### config.mk
export PLATFORM = asap7
export DESIGN_NAME = collision_arbiter_flat
export DESIGN_NICKNAME = d
export VERILOG_FILES = /design/src/rtl/game_pkg.sv /design/src/rtl/collision_arbiter_if.sv /design/src/rtl/rr_priority_pick.sv /design/src/rtl/collision_arbiter.sv /design/src/flat_wrapper.sv
export SDC_FILE = /design/constraint.sdc
export NUM_CORES = 1
export LEC_CHECK = 0
export ABC_AREA = 0
export BUFFER_PORTS_ARGS = -buffer_cell BUFx2_ASAP7_75t_R
export CAP_MARGIN = 20
export CORE_MARGIN = 0.5
export CORE_UTILIZATION = 35
export CORNER = WC
export CTS_CLUSTER_SIZE = 30
export DETAILED_ROUTE_END_ITERATION = 6
export PLACE_DENSITY = 0.59
export SYNTH_ARGS = -nofsm -noshare
export SYNTH_HDL_FRONTEND = slang
export SYNTH_SLANG_ARGS = --single-unit
### constraint.sdc
# times in ps, capacitances in fF
create_clock -name clk -period 410 [get_ports clk]
set_input_delay 0 -clock clk [delete_from_list [all_inputs] [get_ports clk]]
set_output_delay 0 -clock clk [all_outputs]
set_load 2 [all_outputs]
### src/rtl/game_pkg.sv
// Shared types and constants for the collision arbiter and its neighbours.
package game_pkg;

    typedef enum logic [1:0] {
        ARMED_ST    = 2'd0,
        ISSUE_ST    = 2'd1,
        COOLDOWN_ST = 2'd2
    } arb_state_e;

    localparam int EDGE_BOTTOM = 0;
    localparam int EDGE_RIGHT  = 1;
    localparam int EDGE_TOP    = 2;
    localparam int EDGE_LEFT   = 3;

    localparam int EDGE_W = 4;
    localparam int CNT_W  = 4;

    // Builds a per-source edge code from individual edge flags.
    function automatic logic [EDGE_W-1:0] make_edge(input logic bottom, input logic right,
                                                    input logic top, input logic left);
        logic [EDGE_W-1:0] code;
        code              = '0;
        code[EDGE_BOTTOM] = bottom;
        code[EDGE_RIGHT]  = right;
        code[EDGE_TOP]    = top;
        code[EDGE_LEFT]   = left;
        return code;
    endfunction

endpackage

### src/rtl/collision_arbiter_if.sv
// Bundle between the hit detectors (master) and the collision arbiter (slave).
interface collision_arbiter_if
    import game_pkg::*;
#(
    parameter int NUM_SRC = 4
);
    localparam int IDX_W = $clog2(NUM_SRC);

    logic                      startOfFrame;
    logic                      enable;
    logic [NUM_SRC-1:0]        src_req;
    logic [EDGE_W*NUM_SRC-1:0] src_edge;
    logic                      collision;
    logic [EDGE_W-1:0]         HitEdgeCode;
    logic [IDX_W-1:0]          grant_idx;
    logic [NUM_SRC-1:0]        lost_mask;

    modport master (
        output startOfFrame, enable, src_req, src_edge,
        input  collision, HitEdgeCode, grant_idx, lost_mask
    );

    modport slave (
        input  startOfFrame, enable, src_req, src_edge,
        output collision, HitEdgeCode, grant_idx, lost_mask
    );

endinterface

### src/rtl/rr_priority_pick.sv
// Round-robin pick: rotate requests so ptr_i is bit 0, take the lowest set bit,
// then rotate the chosen offset back to an absolute source index.
module rr_priority_pick #(
    parameter  int NUM_SRC = 4,
    localparam int IDX_W   = $clog2(NUM_SRC)
) (
    input  logic [NUM_SRC-1:0] req_i,
    input  logic [IDX_W-1:0]   ptr_i,
    output logic [IDX_W-1:0]   winner_o,
    output logic               valid_o
);

    logic [NUM_SRC-1:0] req_rot;
    logic [IDX_W-1:0]   offset;

    // NOTE: every variable written in an always_comb gets a default first, so no path leaves it unassigned and no latch is inferred.
    always_comb begin
        req_rot = '0;
        for (int i = 0; i < NUM_SRC; i++) begin
            req_rot[i] = req_i[(i + int'(ptr_i)) % NUM_SRC];
        end
    end

    always_comb begin
        offset  = '0;
        valid_o = |req_rot;
        for (int i = NUM_SRC - 1; i >= 0; i--) begin
            if (req_rot[i]) begin
                offset = IDX_W'(i);
            end
        end
    end

    always_comb begin
        int sum;
        sum = int'(offset) + int'(ptr_i);
        if (sum >= NUM_SRC) begin
            sum = sum - NUM_SRC;
        end
        winner_o = IDX_W'(sum);
    end

endmodule

### src/rtl/collision_arbiter.sv
// Grants one collision per cooldown window to the mover, round-robin among
// simultaneous requesters, and reports which requests were dropped each frame.
module collision_arbiter
    import game_pkg::*;
#(
    parameter int NUM_SRC         = 4,
    parameter int COOLDOWN_FRAMES = 2
) (
    input logic                clk,
    input logic                resetN,
    collision_arbiter_if.slave bus
);

    localparam int IDX_W = $clog2(NUM_SRC);

    arb_state_e         state_q, state_d;
    logic [IDX_W-1:0]   rr_ptr_q, rr_ptr_d;
    logic [CNT_W-1:0]   cnt_q, cnt_d;
    logic [NUM_SRC-1:0] acc_q, acc_d;
    logic [NUM_SRC-1:0] lost_mask_q, lost_mask_d;
    logic               collision_q, collision_d;
    logic [EDGE_W-1:0]  edge_q, edge_d;
    logic [IDX_W-1:0]   grant_idx_q, grant_idx_d;

    logic [IDX_W-1:0]   winner;
    logic               winner_valid;
    logic               grant;
    logic               last_frame;
    logic [NUM_SRC-1:0] lost_this;

    rr_priority_pick #(.NUM_SRC(NUM_SRC)) u_pick (
        .req_i    (bus.src_req),
        .ptr_i    (rr_ptr_q),
        .winner_o (winner),
        .valid_o  (winner_valid)
    );

    assign grant      = (state_q == ARMED_ST) && bus.enable && winner_valid;
    assign last_frame = (state_q == COOLDOWN_ST) && bus.enable && bus.startOfFrame
                        && (cnt_q == CNT_W'(1));

    // NOTE: sequential state is updated with non-blocking assignments so every flop samples pre-edge values.
    always_ff @(posedge clk or negedge resetN) begin
        if (!resetN) begin
            state_q <= ARMED_ST;
        end else begin
            state_q <= state_d;
        end
    end

    always_comb begin
        state_d = state_q;
        case (state_q)
            ARMED_ST:    if (grant) state_d = ISSUE_ST;
            ISSUE_ST:    state_d = bus.enable ? COOLDOWN_ST : ARMED_ST;
            COOLDOWN_ST: if (!bus.enable || last_frame) state_d = ARMED_ST;
            default:     state_d = ARMED_ST;
        endcase
    end

    always_comb begin
        collision_d = grant;
        edge_d      = edge_q;
        grant_idx_d = grant_idx_q;
        rr_ptr_d    = rr_ptr_q;
        cnt_d       = cnt_q;
        lost_this   = '0;

        if (grant) begin
            edge_d      = bus.src_edge[EDGE_W*int'(winner) +: EDGE_W];
            grant_idx_d = winner;
            lost_this   = bus.src_req & ~(NUM_SRC'(1) << winner);
        end

        case (state_q)
            ISSUE_ST: begin
                rr_ptr_d = (grant_idx_q == IDX_W'(NUM_SRC - 1)) ? '0 : grant_idx_q + 1'b1;
                cnt_d    = CNT_W'(COOLDOWN_FRAMES);
            end
            COOLDOWN_ST: begin
                if (!bus.enable) begin
                    cnt_d = '0;
                end else begin
                    lost_this = bus.src_req;
                    if (bus.startOfFrame) cnt_d = cnt_q - 1'b1;
                end
            end
            default: ;
        endcase

        // The frame snapshot takes the accumulator as it stood before this cycle.
        if (bus.startOfFrame) begin
            lost_mask_d = acc_q;
            acc_d       = lost_this;
        end else begin
            lost_mask_d = lost_mask_q;
            acc_d       = acc_q | lost_this;
        end
    end

    always_ff @(posedge clk or negedge resetN) begin
        if (!resetN) begin
            collision_q <= 1'b0;
            edge_q      <= '0;
            grant_idx_q <= '0;
            rr_ptr_q    <= '0;
            cnt_q       <= '0;
            acc_q       <= '0;
            lost_mask_q <= '0;
        end else begin
            collision_q <= collision_d;
            edge_q      <= edge_d;
            grant_idx_q <= grant_idx_d;
            rr_ptr_q    <= rr_ptr_d;
            cnt_q       <= cnt_d;
            acc_q       <= acc_d;
            lost_mask_q <= lost_mask_d;
        end
    end

    assign bus.collision   = collision_q;
    assign bus.HitEdgeCode = edge_q;
    assign bus.grant_idx   = grant_idx_q;
    assign bus.lost_mask   = lost_mask_q;

endmodule
### src/flat_wrapper.sv
// flat-port wrapper written by rule: the top's interface ports become plain ports
module collision_arbiter_flat import game_pkg::*;
#(
    parameter int NUM_SRC         = 4,
    parameter int COOLDOWN_FRAMES = 2
)
  (clk, resetN, bus_startOfFrame, bus_enable, bus_src_req, bus_src_edge, bus_collision, bus_HitEdgeCode, bus_grant_idx, bus_lost_mask);
  collision_arbiter_if #(.NUM_SRC(NUM_SRC)) bus_i ();
  input logic clk;
  input logic resetN;
  input wire logic [$bits(bus_i.startOfFrame)-1:0] bus_startOfFrame;
  input wire logic [$bits(bus_i.enable)-1:0] bus_enable;
  input wire logic [$bits(bus_i.src_req)-1:0] bus_src_req;
  input wire logic [$bits(bus_i.src_edge)-1:0] bus_src_edge;
  output wire logic [$bits(bus_i.collision)-1:0] bus_collision;
  output wire logic [$bits(bus_i.HitEdgeCode)-1:0] bus_HitEdgeCode;
  output wire logic [$bits(bus_i.grant_idx)-1:0] bus_grant_idx;
  output wire logic [$bits(bus_i.lost_mask)-1:0] bus_lost_mask;
  assign bus_i.startOfFrame = bus_startOfFrame;
  assign bus_i.enable = bus_enable;
  assign bus_i.src_req = bus_src_req;
  assign bus_i.src_edge = bus_src_edge;
  assign bus_collision = bus_i.collision;
  assign bus_HitEdgeCode = bus_i.HitEdgeCode;
  assign bus_grant_idx = bus_i.grant_idx;
  assign bus_lost_mask = bus_i.lost_mask;
  collision_arbiter #(.NUM_SRC(NUM_SRC), .COOLDOWN_FRAMES(COOLDOWN_FRAMES)) u_core (.clk(clk), .resetN(resetN), .bus(bus_i));
endmodule
### asap7_excerpts/config.mk
# From asap7/config.mk (excerpt)
# The design's config.mk overrides what is set with ?=.
export DONT_USE_CELLS          = *x1p*_ASAP7* *xp*_ASAP7*
export DONT_USE_CELLS          += SDF* ICG*
export IO_PLACER_H             ?= M4
export IO_PLACER_V             ?= M5
export MIN_ROUTING_LAYER       ?= M2
export MIN_CLK_ROUTING_LAYER   ?= M4
export MAX_ROUTING_LAYER       ?= M7
### asap7_excerpts/tech.lef
# From asap7/lef/asap7_tech_1x_201209.lef (excerpt)
LAYER M2
  TYPE ROUTING ;
  DIRECTION HORIZONTAL ;
  WIDTH 0.018 ;
  PITCH 0.045 0.036 ;
END M2
LAYER M3
  TYPE ROUTING ;
  DIRECTION VERTICAL ;
  PITCH 0.036 ;
  WIDTH 0.018 ;
END M3
LAYER M4
  TYPE ROUTING ;
  DIRECTION HORIZONTAL ;
  PITCH 0.048 ;
  WIDTH 0.024 ;
END M4
LAYER M5
  TYPE ROUTING ;
  DIRECTION VERTICAL ;
  PITCH 0.048 ;
  WIDTH 0.024 ;
END M5
LAYER M6
  TYPE ROUTING ;
  DIRECTION HORIZONTAL ;
  PITCH 0.064 ;
  WIDTH 0.032 ;
END M6
LAYER M7
  TYPE ROUTING ;
  DIRECTION VERTICAL ;
  PITCH 0.064 ;
  WIDTH 0.032 ;
  TYPE ROUTING ;
  DIRECTION VERTICAL ;
END M7
# From asap7/lef/asap7sc7p5t_28_R_1x_220121a.lef (excerpt)
SITE asap7sc7p5t
  CLASS CORE ;
  SIZE 0.054 BY 0.270 ;
END asap7sc7p5t
### asap7_excerpts/setRC.tcl
# From asap7/setRC.tcl (excerpt)
# kohm/um and fF/um, for estimates until the routed wires are extracted.
set_layer_rc -layer M2 -resistance 4.62311E-02 -capacitance 1.84542E-01
set_layer_rc -layer M3 -resistance 3.63251E-02 -capacitance 1.53955E-01
set_layer_rc -layer M4 -resistance 2.03083E-02 -capacitance 1.89434E-01
set_layer_rc -layer M5 -resistance 1.93005E-02 -capacitance 1.71593E-01
set_layer_rc -layer M6 -resistance 1.18619E-02 -capacitance 1.76146E-01
set_layer_rc -layer M7 -resistance 1.25311E-02 -capacitance 1.47030E-01
set_wire_rc -signal -resistance 3.23151E-02 -capacitance 1.73323E-01
set_wire_rc -clock -resistance 5.13971E-02 -capacitance 1.44549E-01
### asap7_excerpts/cells.lib
/* Parts of the Liberty data used for synthesis and timing (excerpt, values as in the source).
   Cells: for some kinds of gate, the type with the most instances after synthesis of run 1. Some
   cells of the worst setup path after layout of run 1 are included. Some of that path's arcs have
   their delay table, in full. Where several tables fit an arc's edges, the slowest sets its delay;
   tables that set no delay on this path are left out. Units and nominal conditions, the same in
   each file, are given once. Other cells, attributes and tables are omitted. */
/* asap7/lib/NLDM/asap7sc7p5t_AO_RVT_SS_nldm_211120.lib.gz */
library (asap7sc7p5t_AO_RVT_SS_nldm_211120) {
  delay_model : table_lookup;
  capacitive_load_unit (1,ff);
  leakage_power_unit : "1pW";
  time_unit : "1ps";
  voltage_unit : "1V";
  nom_temperature : 100;
  nom_voltage : 0.63;
  operating_conditions (PVT_0P63V_100C) {
    process : 1;
    temperature : 100;
    voltage : 0.63;
  }
  lu_table_template (delay_template_7x7_x1) {
    variable_1 : input_net_transition;
    variable_2 : total_output_net_capacitance;
  }
  cell (AO211x2_ASAP7_75t_R) {
    area : 0.23328;
    pin (Y) {
      direction : output;
      function : "(A1 * A2) + (B) + (C)";
      max_capacitance : 92.16;
      timing () {
        related_pin : "B";
        timing_sense : positive_unate;
        timing_type : combinational;
        when : "(A1 * !A2 * !C)";
        cell_rise (delay_template_7x7_x1) {
          index_1 ("5, 10, 20, 40, 80, 160, 320");
          index_2 ("1.44, 2.88, 5.76, 11.52, 23.04, 46.08, 92.16");
          values ( \
            "32.2187, 37.981, 48.0111, 66.9452, 104.023, 177.926, 325.481", \
            "33.8056, 39.5593, 49.6043, 68.4957, 105.604, 179.503, 327.062", \
            "37.3209, 43.0632, 53.1036, 71.9991, 109.115, 183.022, 330.575", \
            "44.8937, 50.6137, 60.6411, 79.5461, 116.683, 190.616, 338.183", \
            "57.9014, 63.7977, 73.9324, 92.84, 129.954, 203.877, 351.466", \
            "76.683, 83.0768, 93.463, 112.618, 149.751, 223.708, 371.27", \
            "104.696, 111.84, 123.066, 142.419, 179.573, 253.47, 401.344" \
          );
        }
      }
    }
    pin (A1) {
      direction : input;
      capacitance : 0.843544;
      rise_capacitance : 0.834482;
      fall_capacitance : 0.843544;
    }
    pin (A2) {
      direction : input;
      capacitance : 0.793978;
      rise_capacitance : 0.789468;
      fall_capacitance : 0.793978;
    }
    pin (B) {
      direction : input;
      capacitance : 0.768002;
      rise_capacitance : 0.759513;
      fall_capacitance : 0.768002;
    }
    pin (C) {
      direction : input;
      capacitance : 0.807729;
      rise_capacitance : 0.807729;
      fall_capacitance : 0.805662;
    }
  }
  cell (AO21x1_ASAP7_75t_R) {
    area : 0.08748;
    leakage_power () {
      value : 1595.57;
    }
    pin (Y) {
      direction : output;
      function : "(A1 * A2) + (B)";
      max_capacitance : 46.08;
    }
    pin (A1) {
      direction : input;
      capacitance : 0.514506;
      rise_capacitance : 0.514506;
      fall_capacitance : 0.50706;
    }
    pin (A2) {
      direction : input;
      capacitance : 0.528252;
      rise_capacitance : 0.528014;
      fall_capacitance : 0.528252;
    }
    pin (B) {
      direction : input;
      capacitance : 0.529141;
      rise_capacitance : 0.525341;
      fall_capacitance : 0.529141;
    }
  }
}
/* asap7/lib/NLDM/asap7sc7p5t_INVBUF_RVT_SS_nldm_220122.lib.gz */
library (asap7sc7p5t_INVBUF_RVT_SS_nldm_211120) {
  lu_table_template (delay_template_7x7_x1) {
    variable_1 : input_net_transition;
    variable_2 : total_output_net_capacitance;
  }
  cell (BUFx3_ASAP7_75t_R) {
    area : 0.08748;
    pin (Y) {
      direction : output;
      function : "A";
      max_capacitance : 92.16;
      timing () {
        related_pin : "A";
        timing_sense : positive_unate;
        timing_type : combinational;
        cell_rise (delay_template_7x7_x1) {
          index_1 ("5, 10, 20, 40, 80, 160, 320");
          index_2 ("1.44, 2.88, 5.76, 11.52, 23.04, 46.08, 92.16");
          values ( \
            "21.6123, 25.3873, 32.0785, 44.7256, 69.5331, 118.873, 217.384", \
            "23.3848, 27.1437, 33.8478, 46.5008, 71.3093, 120.657, 219.173", \
            "27.1431, 30.8771, 37.5719, 50.2205, 75.0318, 124.384, 222.905", \
            "33.8486, 37.6256, 44.2903, 56.9299, 81.7746, 131.14, 229.669", \
            "43.5504, 47.4832, 54.324, 67.0602, 91.8163, 141.166, 239.709", \
            "57.0291, 61.3566, 68.4197, 81.1013, 105.991, 155.123, 253.688", \
            "75.1665, 80.082, 87.7301, 100.672, 125.284, 174.562, 273.628" \
          );
        }
      }
    }
    pin (A) {
      direction : input;
      capacitance : 0.587707;
      rise_capacitance : 0.587656;
      fall_capacitance : 0.587707;
    }
  }
  cell (INVx1_ASAP7_75t_R) {
    area : 0.04374;
    leakage_power () {
      value : 707.158;
    }
    pin (Y) {
      direction : output;
      function : "!A";
      max_capacitance : 46.08;
    }
    pin (A) {
      direction : input;
      capacitance : 0.578766;
      rise_capacitance : 0.578766;
      fall_capacitance : 0.578112;
    }
  }
}
/* asap7/lib/NLDM/asap7sc7p5t_SEQ_RVT_SS_nldm_220123.lib */
library (asap7sc7p5t_SEQ_RVT_SS_nldm_220123) {
  lu_table_template (delay_template_7x7) {
    variable_1 : input_net_transition;
    variable_2 : total_output_net_capacitance;
  }
  cell (DFFASRHQNx1_ASAP7_75t_R) {
    area : 0.37908;
    leakage_power () {
      value : 4004.39;
    }
    pin (QN) {
      direction : output;
      function : "IQN";
      max_capacitance : 46.08;
      timing () {
        related_pin : "CLK";
        timing_sense : non_unate;
        timing_type : rising_edge;
        cell_fall (delay_template_7x7) {
          index_1 ("5, 10, 20, 40, 80, 160, 320");
          index_2 ("0.72, 1.44, 2.88, 5.76, 11.52, 23.04, 46.08");
          values ( \
            "80.3453, 89.6984, 103.894, 124.444, 157.11, 215.258, 327.35", \
            "82.1774, 91.5516, 105.75, 126.286, 158.988, 217.08, 329.112", \
            "85.879, 95.2297, 109.433, 129.978, 162.66, 220.817, 332.963", \
            "92.7843, 102.134, 116.347, 136.878, 169.595, 227.733, 339.94", \
            "103.8, 113.186, 127.4, 147.952, 180.674, 238.76, 350.848", \
            "119.48, 128.851, 143.06, 163.615, 196.357, 254.443, 366.515", \
            "141.763, 151.05, 165.217, 185.76, 218.484, 276.574, 388.898" \
          );
        }
      }
    }
    pin (CLK) {
      direction : input;
      capacitance : 0.433982;
      rise_capacitance : 0.433982;
      fall_capacitance : 0.433396;
    }
    pin (D) {
      direction : input;
      capacitance : 0.527811;
      rise_capacitance : 0.527811;
      fall_capacitance : 0.521693;
    }
    pin (RESETN) {
      direction : input;
      capacitance : 0.704025;
      rise_capacitance : 0.704025;
      fall_capacitance : 0.701066;
    }
    pin (SETN) {
      direction : input;
      capacitance : 1.02641;
      rise_capacitance : 1.02641;
      fall_capacitance : 1.0259;
    }
    ff (IQN,IQNN) {
      clear : "!SETN";
      clocked_on : "CLK";
      next_state : "!D";
      preset : "!RESETN";
    }
  }
}
/* asap7/lib/NLDM/asap7sc7p5t_SIMPLE_RVT_SS_nldm_211120.lib.gz */
library (asap7sc7p5t_SIMPLE_RVT_SS_nldm_211120) {
  cell (NAND2x1_ASAP7_75t_R) {
    area : 0.08748;
    leakage_power () {
      value : 1019.9;
    }
    pin (Y) {
      direction : output;
      function : "(!A) + (!B)";
      max_capacitance : 46.08;
    }
    pin (A) {
      direction : input;
      capacitance : 0.924899;
      rise_capacitance : 0.924899;
      fall_capacitance : 0.89242;
    }
    pin (B) {
      direction : input;
      capacitance : 0.924444;
      rise_capacitance : 0.924352;
      fall_capacitance : 0.924444;
    }
  }
}
* Word-level counts from Yosys, hierarchy flattened
Index checks and enable logic that the tools add are counted.
Storage, ports and cells: bits in registers 23, input bits 24, output and inout port bits 11, logic and storage cells 78
Operators by class: add/subtract/negate cells 7, order comparisons 5, equality and inequality tests 7, shift-type cells 2, muxes and demuxes 28, bitwise gates (word level) 6, reductions and logical operators 15
Operators with widths (count):
- $mux 4 | 6
- $mux 2 | 9
- $shiftx 16x5->4 | 1
- $lt 3x4->1 const B | 3
- $bmux 1 s2 | 4
- $pmux 4 s2 | 1
- $mux 1 | 7
- $pmux 2 s3 | 1
- $reduce_or 2->1 | 3
- $logic_and 1x1->1 | 5
- $add 2x2->2 const A | 2
- $and 4x4->4 | 1
- $eq 2x2->1 const B | 2
- $eq 4x1->1 const B | 1
- $not 4->4 | 1
- $or 4x4->4 | 1
- $reduce_and 2->1 | 2
- $reduce_or 4->1 | 1
- $shl 1x2->4 const A | 1
- $sub 4x1->4 const B | 1
- $add 2x2->3 | 1
- $and 1x1->1 const A | 3
- $ge 3x3->1 const B | 1
- $lt 2x3->1 const B | 1
- other kinds (11) | 11

* Logic depth before layout (Yosys ltp)
Gate-level depths: netlist of run 1.
word-level depth 21, mapped depth 8, depth with buffers taken out 6

* By module
From an unflattened synthesis of run 1, not the netlist that was laid out.
Unflattened totals: cell total of the unflattened synthesis 165, area, all modules 21.039 sq um
Modules (own cells, without submodules):
- collision_arbiter | instances 1, cells an instance 148, area each 19.377 sq um, seq. area each 8.719 sq um
- rr_priority_pick | instances 1, cells an instance 17, area each 1.662 sq um, seq. area each 0.000 sq um

* Worst setup path after synthesis of run 1
No wires, ideal clock.
path type flip-flop to flip-flop, start register u_core.rr_ptr_q[0], end register u_core.edge_q[0] (netlist: u_core.bus.HitEdgeCode[0]), setup time 32.4 ps, arrival time 407.7 ps, required time 377.6 ps, path slack -30.1 ps, cell stages (with the launch flop) 9, buffers on the path 2, clock period less this slack 440.1 ps, path through DFFASRHQNx1 -> AND2x2 -> AO21x1 -> NAND2x1 -> BUFx2 -> AO32x1 -> AO211x2 -> OA211x2 -> BUFx6f
On the way: cells in the longest elaborated chain, start to end 12, elaborated cells between the ends (all ways) 25, classes of those cells add/sub: 5; order compare: 1; shift: 1; mux: 16; reduce/logical: 2
RTL lines:
- start: declaration | line collision_arbiter.sv:17 | logic [IDX_W-1:0] rr_ptr_q, rr_ptr_d;
- start signal: assignment | line collision_arbiter.sv:114 | rr_ptr_q <= rr_ptr_d;
- $add 2x2->2 | line rr_priority_pick.sv:20 | req_rot[i] = req_i[(i + int'(ptr_i)) % NUM_SRC];
- $bmux 1 s2 | line rr_priority_pick.sv:20
- $mux 1 (implied by the code) (2 in series) | line rr_priority_pick.sv:20
- $mux 2 (4 in series) | line rr_priority_pick.sv:28 | if (req_rot[i]) begin
- $add 2x2->3 | line rr_priority_pick.sv:36 | sum = int'(offset) + int'(ptr_i);
- $ge 3x3->1 or $sub 2x1->2 (tied branches) | line rr_priority_pick.sv:37, rr_priority_pick.sv:38
- $mux 2 | line rr_priority_pick.sv:37 | if (sum >= NUM_SRC) begin
- $shiftx 16x5->4 | line collision_arbiter.sv:70 | edge_d = bus.src_edge[EDGE_W*int'(winner) +: EDGE_W];
- end signal: assignment | line collision_arbiter.sv:112 | edge_q <= edge_d;
- end: declaration | line collision_arbiter.sv:22 | logic [EDGE_W-1:0] edge_q, edge_d;
Parallel ways exist; a longest one is shown, timed or not. The select of a mux whose other input is x is not followed. A chain may end at the register's enable or synchronous reset.

* Worst setup path after layout of run 1
start register u_core.rr_ptr_q[0], end register u_core.edge_q[2] (netlist: u_core.bus.HitEdgeCode[2])
The elaborated chain is that of the path after synthesis.

* The excerpt's cells in the synthesized netlist of run 1
Cells by type:
- INVx1 | count 24, total area 1.050 sq um
- DFFASRHQNx1 | count 23, total area 8.719 sq um
- NAND2x1 | count 16, total area 1.400 sq um
- AO21x1 | count 15, total area 1.312 sq um
- AO211x2 | count 8, total area 1.866 sq um
- BUFx3 | count 1, total area 0.087 sq um
- types not in the excerpt (25) | count 76, total area 7.800 sq um
- all cells | count 163, total area 22.234 sq um

* Cell delays on the worst setup path of the routed design of run 1
With extracted wires. A load is pins plus wire; the timer also models wire resistance, so a delay can differ from the table's value at that load.
Launch: path type flip-flop to flip-flop, launch clock arrival 72.4 ps
Arc by arc:
- DFFASRHQNx1 | timing arc CLK to QN, transitions rise to fall, input wire delay 0.0 ps, input slew 62.7 ps, fanout 5, output load 2.96 fF, cell delay 123.1 ps
- AND2x2 | timing arc B to Y, transitions fall to fall, input wire delay 0.2 ps, input slew 61.2 ps, fanout 3, output load 2.19 fF, cell delay 49.2 ps
- AO21x1 | timing arc B to Y, transitions fall to fall, input wire delay 0.2 ps, input slew 20.5 ps, fanout 1, output load 1.06 fF, cell delay 37.2 ps
- NAND2x1 | timing arc B to Y, transitions fall to rise, input wire delay 0.1 ps, input slew 18.8 ps, fanout 3, output load 2.26 fF, cell delay 27.3 ps
- BUFx3 | timing arc A to Y, transitions rise to rise, input wire delay 0.2 ps, input slew 43.5 ps, fanout 6, output load 3.68 fF, cell delay 40.2 ps
- AO32x1 | timing arc A2 to Y, transitions rise to rise, input wire delay 0.3 ps, input slew 24.7 ps, fanout 1, output load 0.96 fF, cell delay 39.7 ps
- AO211x2 | timing arc B to Y, transitions rise to rise, input wire delay 0.1 ps, input slew 26.4 ps, fanout 1, output load 0.50 fF, cell delay 36.0 ps
- OA211x2 | timing arc B to Y, transitions rise to rise, input wire delay 0.0 ps, input slew 17.5 ps, fanout 1, output load 0.74 fF, cell delay 39.1 ps
End of the path: arrival time 465.4 ps, required time 464.2 ps, path slack -1.2 ps

==> reports/results.ini, run 1 <==
[synthesis]
yosysTopAreaCellShare_pct = 39.21
synthTopCellsByCount = 24 x INVx1, 23 x DFFASRHQNx1, 16 x NAND2x1
syn_area_per_cell_sq_um = 0.1364
syn_area_sq_um = 22.24
yosysSeqAreaShare_pct = 39.21
synthFlopType = DFFASRHQNx1
yosys_warnings = 1
synth-async-reset-ratio_pct = 100.0
synth-seq-cells = 23
ys_top_cells_by_area = DFFASRHQNx1 39%, AO211x2 8.4%, NAND2x1 6.3%
syn_inst = 163
ys_types = 31
synth_largest_area_cell = DFFASRHQNx1
synth.most_common_cell = INVx1

[routing]
vias = 1777
wirelength_um = 443
route.m4.wl_um = 23
wl_m2_um = 178
route.detailed.drc = 0
avgViaCountPerCell = 5.826
drt_pass1_iterations = 2
top_layer_used = M5
drt-initial-drc-count = 18
ant_nets = 0
dr_wl_m3_um = 224
routedWlPerCell_um = 1.452

[place]
dp_hpwl_um = 325.5
dpl_cell_area_sq_um = 27.10
globalplace.congestion = 0.5062
io_buffers = 34
place_inst = 276
pre_cts_slack_ps = -1.012

[finish]
fin_nets = 272
multi_input_area_sq_um = 11.05
design_area_sq_um = 29.36
diodes = 0
syn2layout_area_growth_pct = 32.06
fillers = 324
stdcell_count = 305
regArea_sq_um = 8.719
drive_gt1_share_pct = 42.91

[power_and_ir_drop]
p_per_area_nw_per_um2 = 7956
netSwitchingFraction_pct = 37.39
p_switching_mw = 0.08735
ir_drop_v = 0.002084
combPwrFrac_pct = 53.0
power_frac_clock_pct = 13.1
internal_power_mw = 0.1460
leakage_nw = 257.7
finalPower_mw = 0.2336
seqPwrFrac_pct = 34.0

[critical_path]
critPathRequiredTime_ps = 464
start_kind = flip-flop
cp_max_fo = 6
regToRegEndpoint = u_core.bus.HitEdgeCode[2]$_DFFE_PN0P_
cp.arrival_ps = 465
r2r_start = u_core.rr_ptr_q[0]$_DFFE_PN0P_
end_kind = flip-flop
worstSetupPathType = reg -> reg
rrSetupSlack_ps = -1
r2r_cells = 7

[sta]
finalSetupViolCount = 1
holdWs_ps = 8.248
worst_slack_ps = -1.152
finClkSkew_ps = 7.266
fmax_ghz = 2.432
rsz0062_at_grt = yes
drv_slew = 0
finalCritPeriodShare_pct = 100.3
min_period_ps = 411.2
relSlewSlack_pct = 49.06
hold_viol = 0
tightest_slew_ps = 163.0

[floorplan]
dieWidth_um = 8.970
start_util_pct = 36.02
die_h_um = 8.970
dieArea_sq_um = 80.46
io_pins = 35
core_area_sq_um = 61.73
placementRows = 29

[clock_tree]
cts_root_buf = BUFx2
cts_made_buffers = 3
clk_path_buf_depth = 2
htreeDepth = 1
clock_latency_ps = 73
clkSlewWorstSetupHoldPaths_ps = 65
cts_tree = built
cts_sinks = 23

[grt]
grt_use_total_pct = 7.186
overflow = 0
grt_max_degree = 24
grt_pass1_wl_um = 721
grt_pass1_vias = 1667

[min_path]
hold_depth = 5
hold_class = in -> reg
min_to = u_core.state_q[1]$_DFFE_PN0P_
worstHoldStart = bus_enable

[outcome]
violations = setup timing
status = finished, violations left

[run]
maxCapViolCount = 0

-- flip-flops by register name, indices dropped and copies added (netlist names) --
signal / flops
u_core.acc_q: 4
u_core.bus.HitEdgeCode: 4
u_core.bus.lost_mask: 4
u_core.cnt_q: 4
u_core.bus.grant_idx: 2
u_core.rr_ptr_q: 2
u_core.state_q: 2
u_core.bus.collision: 1
-- critical path, stage by stage (launching register included) --
cell,delay (ps)
DFFASRHQNx1,123
AND2x2,49
AO21x1,37
NAND2x1,27
BUFx3,40
AO32x1,40
AO211x2,36
OA211x2,39
-- power by group through the flow --
stage / registers [mW] / logic [mW] / clock network (mW)
after floorplan: 0.0805 / 0.104 / 0
after global placement: 0.0804 / 0.119 / 0
after detailed placement: 0.0807 / 0.119 / 0
after CTS: 0.0794 / 0.124 / 0.0311
after global routing: 0.0804 / 0.130 / 0.0326
final: 0.0793 / 0.124 / 0.0305
-- routing by layer --
layer  GRT usage [%]  vias up
M1                 -      709
M2             16.63      949
M3             14.71       92
M4            0.6306       27
M5             2.907        0
M6                 0        0
M7                 0        -
-- layout by cell type (no fill, tap or decap), drive strengths merged, types with 8 or more instances in the layout --
cell,count
TIEHI,23
NAND2,16
AO21,15
DFFASRHQN,23
OA21,9
BUF,75
AND3,12
OR3,8
AO211,8
AO32,8
INV,26
-- what timing repair did --
item / 4_1_cts / 5_1_grt
endpoints found under the setup margin: 4 / 4
hold buffers: 24 / 0
hold endpoints to repair: 37 / 0
resized for setup: 1 / 0
setup buffers: 1 / 0
-- through the flow --
step	util, %	TNS [ps]
after floorplan	-	-83.40
after global placement	43.91	-14.57
after detailed placement	43.91	-1.012
after CTS	47.57	0
after global routing	47.57	-41.85
final	47.57	-1.152
-- worst max path at each step --
stage / from / endpoint / slack, ps / depth (start not counted)
3_5_place_dp: u_core.rr_ptr_q[0]$_DFFE_PN0P_ / u_core.bus.HitEdgeCode[2]$_DFFE_PN0P_ / -1 / 7
4_1_cts: u_core.rr_ptr_q[0]$_DFFE_PN0P_ / u_core.bus.HitEdgeCode[2]$_DFFE_PN0P_ / 0.4 / 7
6_report: u_core.rr_ptr_q[0]$_DFFE_PN0P_ / u_core.bus.HitEdgeCode[2]$_DFFE_PN0P_ / -1 / 7
2_1_floorplan: u_core.rr_ptr_q[0]$_DFFE_PN0P_ / u_core.bus.HitEdgeCode[0]$_DFFE_PN0P_ / -21 / 8
3_3_place_gp: u_core.rr_ptr_q[0]$_DFFE_PN0P_ / u_core.bus.HitEdgeCode[2]$_DFFE_PN0P_ / -5 / 7
5_1_grt: u_core.rr_ptr_q[0]$_DFFE_PN0P_ / u_core.bus.HitEdgeCode[2]$_DFFE_PN0P_ / -12 / 6
-- cell type report --
| type | instances | area share, % |
|---|---|---|
| repair buffers | 71 | 18.02 |
| flip-flops and latches | 23 | 29.69 |
| clock buffers | 4 | 1.440 |
| multi-input cells | 100 | 37.64 |
| inverters | 26 | 4.022 |
| tie cells | 23 | 3.426 |
| well taps | 58 | 5.760 |
-- kinds of logic (layout without fill, tap and decap cells) --
logic type      count (synthesis)  in the layout  share of synthesized area, %
xor+xnor                        1              1                        0.7213
flops                          23             23                         39.21
buf+inv                        39            101                         11.15
compound gates                 54             54                         30.49
simple gates                   45             45                         18.23
other cells                     1             23                        0.1967
Note: power is estimated with default switching activity, not from simulation.
==> run 2, diff against run 1 <==
--- a/config.mk
+++ b/config.mk
@@ -8,12 +8,14 @@
 export ABC_AREA = 0
 export BUFFER_PORTS_ARGS = -buffer_cell BUFx2_ASAP7_75t_R
 export CAP_MARGIN = 20
+export CELL_PAD_IN_SITES_DETAIL_PLACEMENT = 1
+export CELL_PAD_IN_SITES_GLOBAL_PLACEMENT = 1
 export CORE_MARGIN = 0.5
 export CORE_UTILIZATION = 35
 export CORNER = WC
 export CTS_CLUSTER_SIZE = 30
 export DETAILED_ROUTE_END_ITERATION = 6
-export PLACE_DENSITY = 0.59
+export PLACE_DENSITY = 0.71
 export SYNTH_ARGS = -nofsm -noshare
 export SYNTH_HDL_FRONTEND = slang
 export SYNTH_SLANG_ARGS = --single-unit
==> run 2 against run 1 <==
Effect of this change: the run now ends clean; wire length up 5.0%; first-iteration DRC count up 120%; global-route usage up 0.46 points; highest routed layer unchanged; critical path type unchanged; core utilization up 0.43 points; clock skew down 0.55 ps; via count up 1.8%; total power up 0.29%; sequential cell count unchanged; sequential share of layout area down 0.26 points; count of clock-buffer cells in the layout unchanged; register-to-register slack better by 9 ps.
==> reports/results.ini, run 2 (synthesis gave the netlist of run 1 again) <==
[outcome]
status = finished, final reports clean

[power_and_ir_drop]
p_per_area_nw_per_um2 = 7908
ir_drop_v = 0.001732
finalPower_mw = 0.2343
leakage_nw = 260.9

[routing]
drt_pass1_iterations = 3
route.detailed.drc = 0
wirelength_um = 465
drt-initial-drc-count = 39
route.m4.wl_um = 31
dr_wl_m3_um = 236
avgViaCountPerCell = 5.893
wl_m2_um = 178
routedWlPerCell_um = 1.515
ant_nets = 0
vias = 1809

[critical_path]
worstPathCellList = INVx3, BUFx2, AOI21x1, BUFx2, NAND2x2, AO211x2, OA211x2
cp_top_family = flip-flops
slowest_delay_ps = 124
cpMaxStageDelayCell = DFFASRHQNx1
cp_max_fo = 9
r2r_cells = 7
rrSetupSlack_ps = 8
path_buf_inv = 3
start_kind = flip-flop
cp_common_cell = BUFx2
cp.arrival_ps = 450
cp.depth = 7
end_kind = flip-flop
worstSetupPathType = reg -> reg
critPathRequiredTime_ps = 458

[sta]
finalSetupViolCount = 0
finalCritPeriodShare_pct = 98.00
tightest_slew_ps = 154.3
finClkSkew_ps = 6.718
hold_viol = 0
worst_slack_ps = 8.213
relSlewSlack_pct = 51.78
min_period_ps = 401.8
fmax_ghz = 2.489
drv_slew = 0

[clock_tree]
cts_made_buffers = 3
clock_latency_ps = 72
cts_sinks = 23
clk_path_buf_depth = 2
clkSlewWorstSetupHoldPaths_ps = 62
cts_tree = built
htreeDepth = 1
cts_root_buf = BUFx2

[floorplan]
die_h_um = 8.970
dieArea_sq_um = 80.46
placementRows = 29
dieWidth_um = 8.970
io_pins = 35
core_area_sq_um = 61.73
start_util_pct = 36.02

[finish]
final_common_cell = BUFx2
diodes = 0
fillers = 439
syn2layout_area_growth_pct = 33.24
fin_nets = 274
final_util_pct = 47.99
multi_input_area_sq_um = 11.17
drive_gt1_share_pct = 44.18
final_cell_mix = 72 x BUFx2, 24 x INVx1, 23 x DFFASRHQNx1, 23 x TIEHIx1, 15 x AO21x1
regArea_sq_um = 8.719

[grt]
grt_pass1_wl_um = 764
overflow = 0
grt_pass1_vias = 1747
grt_max_degree = 24
grt_use_total_pct = 7.644

[place]
pre_cts_slack_ps = -18.26
dp_hpwl_um = 349.5
io_buffers = 34
globalplace.congestion = 0.4950

[run]
maxCapViolCount = 0

[min_path]
hold_depth = 4
hold_class = in -> reg

==> run 2: cell count changes in the layout (fill, tap and decap cells not counted) <==
cell     change
BUFx3        -1
BUFx6f       +2
BUFx10       -1
NAND2x2      +2
NAND2x1      -2
BUFx2        +2
==> run 2: worst register-to-register path: stages (launching register included) <==
cell	delay [ps]
DFFASRHQNx1	124
INVx3	19
BUFx2	38
AOI21x1	24
BUFx2	41
NAND2x2	41
AO211x2	52
OA211x2	39
==> run 2: worst paths after layout <==
path / from / end
max: u_core.rr_ptr_q[1]$_DFFE_PN0P_ / u_core.bus.HitEdgeCode[1]$_DFFE_PN0P_
min: bus_src_req[3] / u_core.state_q[0]$_DFFE_PN0P_
max reg2reg: u_core.rr_ptr_q[1]$_DFFE_PN0P_ / u_core.bus.HitEdgeCode[1]$_DFFE_PN0P_
min reg2reg: u_core.acc_q[0]$_DFF_PN0_ / u_core.acc_q[0]$_DFF_PN0_
max in group asynchronous: resetN / u_core.acc_q[0]$_DFF_PN0_
min in group asynchronous: resetN / u_core.bus.lost_mask[1]$_DFFE_PN0P_
==> run 2: where the power goes <==
group | switching, mW | internal [mW] | leakage (nW)
Sequential | 0.0142 | 0.0661 | 54.2
Combinational | 0.0596 | 0.0705 | 203
Clock | 0.0159 | 0.00776 | 3.77
==> run 2: per-stage QoR <==
stage          instances  cell area, sq um  setup TNS [ps]  hold slack, ps
6_report             307             29.63               0           4.642
5_1_grt              307             29.63         -0.8729           7.937
4_1_cts              306             29.48               0           3.739
3_5_place_dp         275             27.08          -76.52           37.19
3_3_place_gp         275             27.08          -35.36           37.04
2_1_floorplan        185             23.27          -83.40          -28.25
==> run 2: timing repair <==
action,4_1_cts,5_1_grt
resized for setup,1,2
hold buffers,24,0
setup endpoints to repair,5,5
setup buffers,3,1
cloned,0,0
endpoints found under the hold margin,41,0
==> run 2: routing by layer <==
layer	share of wire (%)	track usage [%]	vias to the layer above
M2	38	17.91	984
M4	6.7	1.209	27
M5	3.9	2.578	0
M6	0	0	0
M3	51	15.44	85
M1	-	-	713
M7	0	0	-
==> run 2: cell type report <==
| class | instances | share of cell area [%] |
|---|---|---|
| Inverter | 26 | 3.986 |
| Tie cell | 23 | 3.396 |
| Sequential cell | 23 | 29.43 |
| Multi-Input combinational cell | 100 | 37.70 |
| Timing Repair Buffer | 73 | 18.80 |
| Clock buffer | 4 | 0.9843 |
| Tap cell | 58 | 5.709 |
==> run 3, diff against run 2 <==
--- a/config.mk
+++ b/config.mk
@@ -10,11 +10,12 @@
 export CAP_MARGIN = 20
 export CELL_PAD_IN_SITES_DETAIL_PLACEMENT = 1
 export CELL_PAD_IN_SITES_GLOBAL_PLACEMENT = 1
-export CORE_MARGIN = 0.5
+export CORE_MARGIN = 1
 export CORE_UTILIZATION = 35
 export CORNER = WC
 export CTS_CLUSTER_SIZE = 30
 export DETAILED_ROUTE_END_ITERATION = 6
+export HOLD_SLACK_MARGIN = 8.0
 export PLACE_DENSITY = 0.71
 export SYNTH_ARGS = -nofsm -noshare
 export SYNTH_HDL_FRONTEND = slang
==> run 3 against run 2 <==
Effect of this change: global-route usage decreased by 1.4 points; wire length grew 4.3%; core utilization hardly changed; via count decreased by 0.55%; register-to-register slack got worse by 2 ps; clock skew is 0.93 ps higher; maximum frequency is 0.60% lower; cell area up 0.74%; critical path type unchanged.
==> reports/results.ini, run 3 (synthesis gave the netlist of run 1 again) <==
[outcome]
status = finished, final reports clean

[clock_tree]
cts_sinks = 23
htreeDepth = 1
clk_path_buf_depth = 2
clkSlewWorstSetupHoldPaths_ps = 63
clock_latency_ps = 75
cts_made_buffers = 3
cts_tree = built
cts_root_buf = BUFx2

[finish]
design_area_sq_um = 29.85
final_cell_mix = 75 x BUFx2, 24 x INVx1, 23 x DFFASRHQNx1, 23 x TIEHIx1, 15 x AO21x1
drive_gt1_share_pct = 44.44
fillers = 452
diodes = 0
final_common_cell = BUFx2
syn2layout_area_growth_pct = 34.23
final_util_pct = 48.02
fin_nets = 277

[grt]
grt_use_total_pct = 6.229
grt_pass1_vias = 1816
grt_pass1_wl_um = 795
overflow = 0
grt_max_degree = 24

[place]
globalplace.congestion = 0.4940
io_buffers = 34
dp_hpwl_um = 359.2
dpl_cell_area_sq_um = 27.22

[routing]
ant_nets = 0
routedWlPerCell_um = 1.565
wirelength_um = 485
vias = 1799
drt-initial-drc-count = 24
route.detailed.drc = 0
avgViaCountPerCell = 5.803
drt_pass1_iterations = 3

[sta]
rsz0062_at_grt = yes
tightest_slew_ps = 157.3
finalCritPeriodShare_pct = 98.59
holdWs_ps = 12.04
finClkSkew_ps = 7.643
min_period_ps = 404.2
relSlewSlack_pct = 50.83
finalSetupViolCount = 0
drv_slew = 0
fmax_ghz = 2.474
hold_viol = 0

[critical_path]
r2r_start = u_core.rr_ptr_q[0]$_DFFE_PN0P_
cpMaxStageDelayCell = DFFASRHQNx1
slowest_delay_ps = 115
path_buf_inv = 2
cp_max_fo = 7
end_kind = flip-flop
worstPathCellList = BUFx3, INVx1, OA21x2, OR2x4, AO32x1, AO211x2, OA211x2
worstSetupPathType = reg -> reg
cp_top_family = compound AO/OA/AOI/OAI gates
start_kind = flip-flop
cp.arrival_ps = 484
critPathRequiredTime_ps = 490
crit_path_start = u_core.rr_ptr_q[0]$_DFFE_PN0P_

[power_and_ir_drop]
finalPower_mw = 0.2411
leakage_nw = 265.2
power_frac_clock_pct = 12.8
seqPwrFrac_pct = 32.9
internal_power_mw = 0.1505
p_switching_mw = 0.09038
combPwrFrac_pct = 54.3
p_per_area_nw_per_um2 = 8078
netSwitchingFraction_pct = 37.49
ir_drop_v = 0.002198

[min_path]
hold_class = in -> reg
worstHoldStart = bus_src_edge[5]

[floorplan]
die_h_um = 9.970
core_area_sq_um = 62.15
dieWidth_um = 9.970
placementRows = 29
start_util_pct = 35.77
dieArea_sq_um = 99.40
io_pins = 35

[run]
maxCapViolCount = 0

[run 3: cell count changes in the layout (fill, tap and decap cells not counted), sizes merged]
cell and delta:
BUF +3
[run 3: area by class of cell]
type	count	area [sq um]	area share [%]
tie cells	23	1.006	3.371
clock buffers	4	0.4228	1.417
flip-flops and latches	23	8.719	29.21
repair buffers	76	5.715	19.15
inverters	26	1.181	3.957
multi-input cells	100	11.11	37.23
well taps	58	1.691	5.667
[run 3: metal layers]
metal / global-route usage [%] / routed length [um]
M7: 0 / 0
M6: 0 / 0
M5: 3.085 / 31
M4: 1.150 / 30
M3: 13.08 / 239
M2: 12.95 / 184
[run 3: tightest hold or removal path, delay by kind of cell]
family,cells,cell delay [ps]
buf+inv,1,23
compound gates,2,74
simple gates,1,22
[run 3: what timing repair did]
item,CTS,global route
setup buffers,1,1
hold buffers,27,0
cloned,0,0
hold endpoints to repair,40,0
setup endpoints to repair,3,4
gates resized for setup,0,3
[run 3: worst paths after layout]
| path | end | slack (ps) | depth (start not counted) |
|---|---|---|---|
| worst max-delay path | u_core.bus.HitEdgeCode[2]$_DFFE_PN0P_ | 6 | 7 |
| worst min-delay path | u_core.bus.HitEdgeCode[1]$_DFFE_PN0P_ | 12 | 4 |
| worst max register to register | u_core.bus.HitEdgeCode[2]$_DFFE_PN0P_ | 6 | 7 |
| worst min register to register | u_core.acc_q[0]$_DFF_PN0_ | 84 | 1 |
| max in group asynchronous | u_core.rr_ptr_q[1]$_DFFE_PN0P_ | 337 | 5 |
| min in group asynchronous | u_core.bus.lost_mask[3]$_DFFE_PN0P_ | 27 | 5 |
[run 3: power groups by stage]
stage                     logic, mW  clock network [mW]  registers, mW
after global placement        0.123                   0         0.0804
after floorplan               0.104                   0         0.0805
after global routing          0.137              0.0323         0.0804
after CTS                     0.129              0.0316         0.0792
final                         0.131              0.0309         0.0793
after detailed placement      0.123                   0         0.0808
[run 3: per-stage QoR]
| stage | instances | setup slack (ps) | TNS [ps] |
|---|---|---|---|
| global route | 310 | -3.314 | -7.511 |
| floorplan | 185 | -20.85 | -83.40 |
| detailed placement | 277 | 0.2523 | 0 |
| global placement | 277 | 5.223 | 0 |
| finish | 310 | 5.774 | 0 |
| CTS | 309 | 4.603 | 0 |
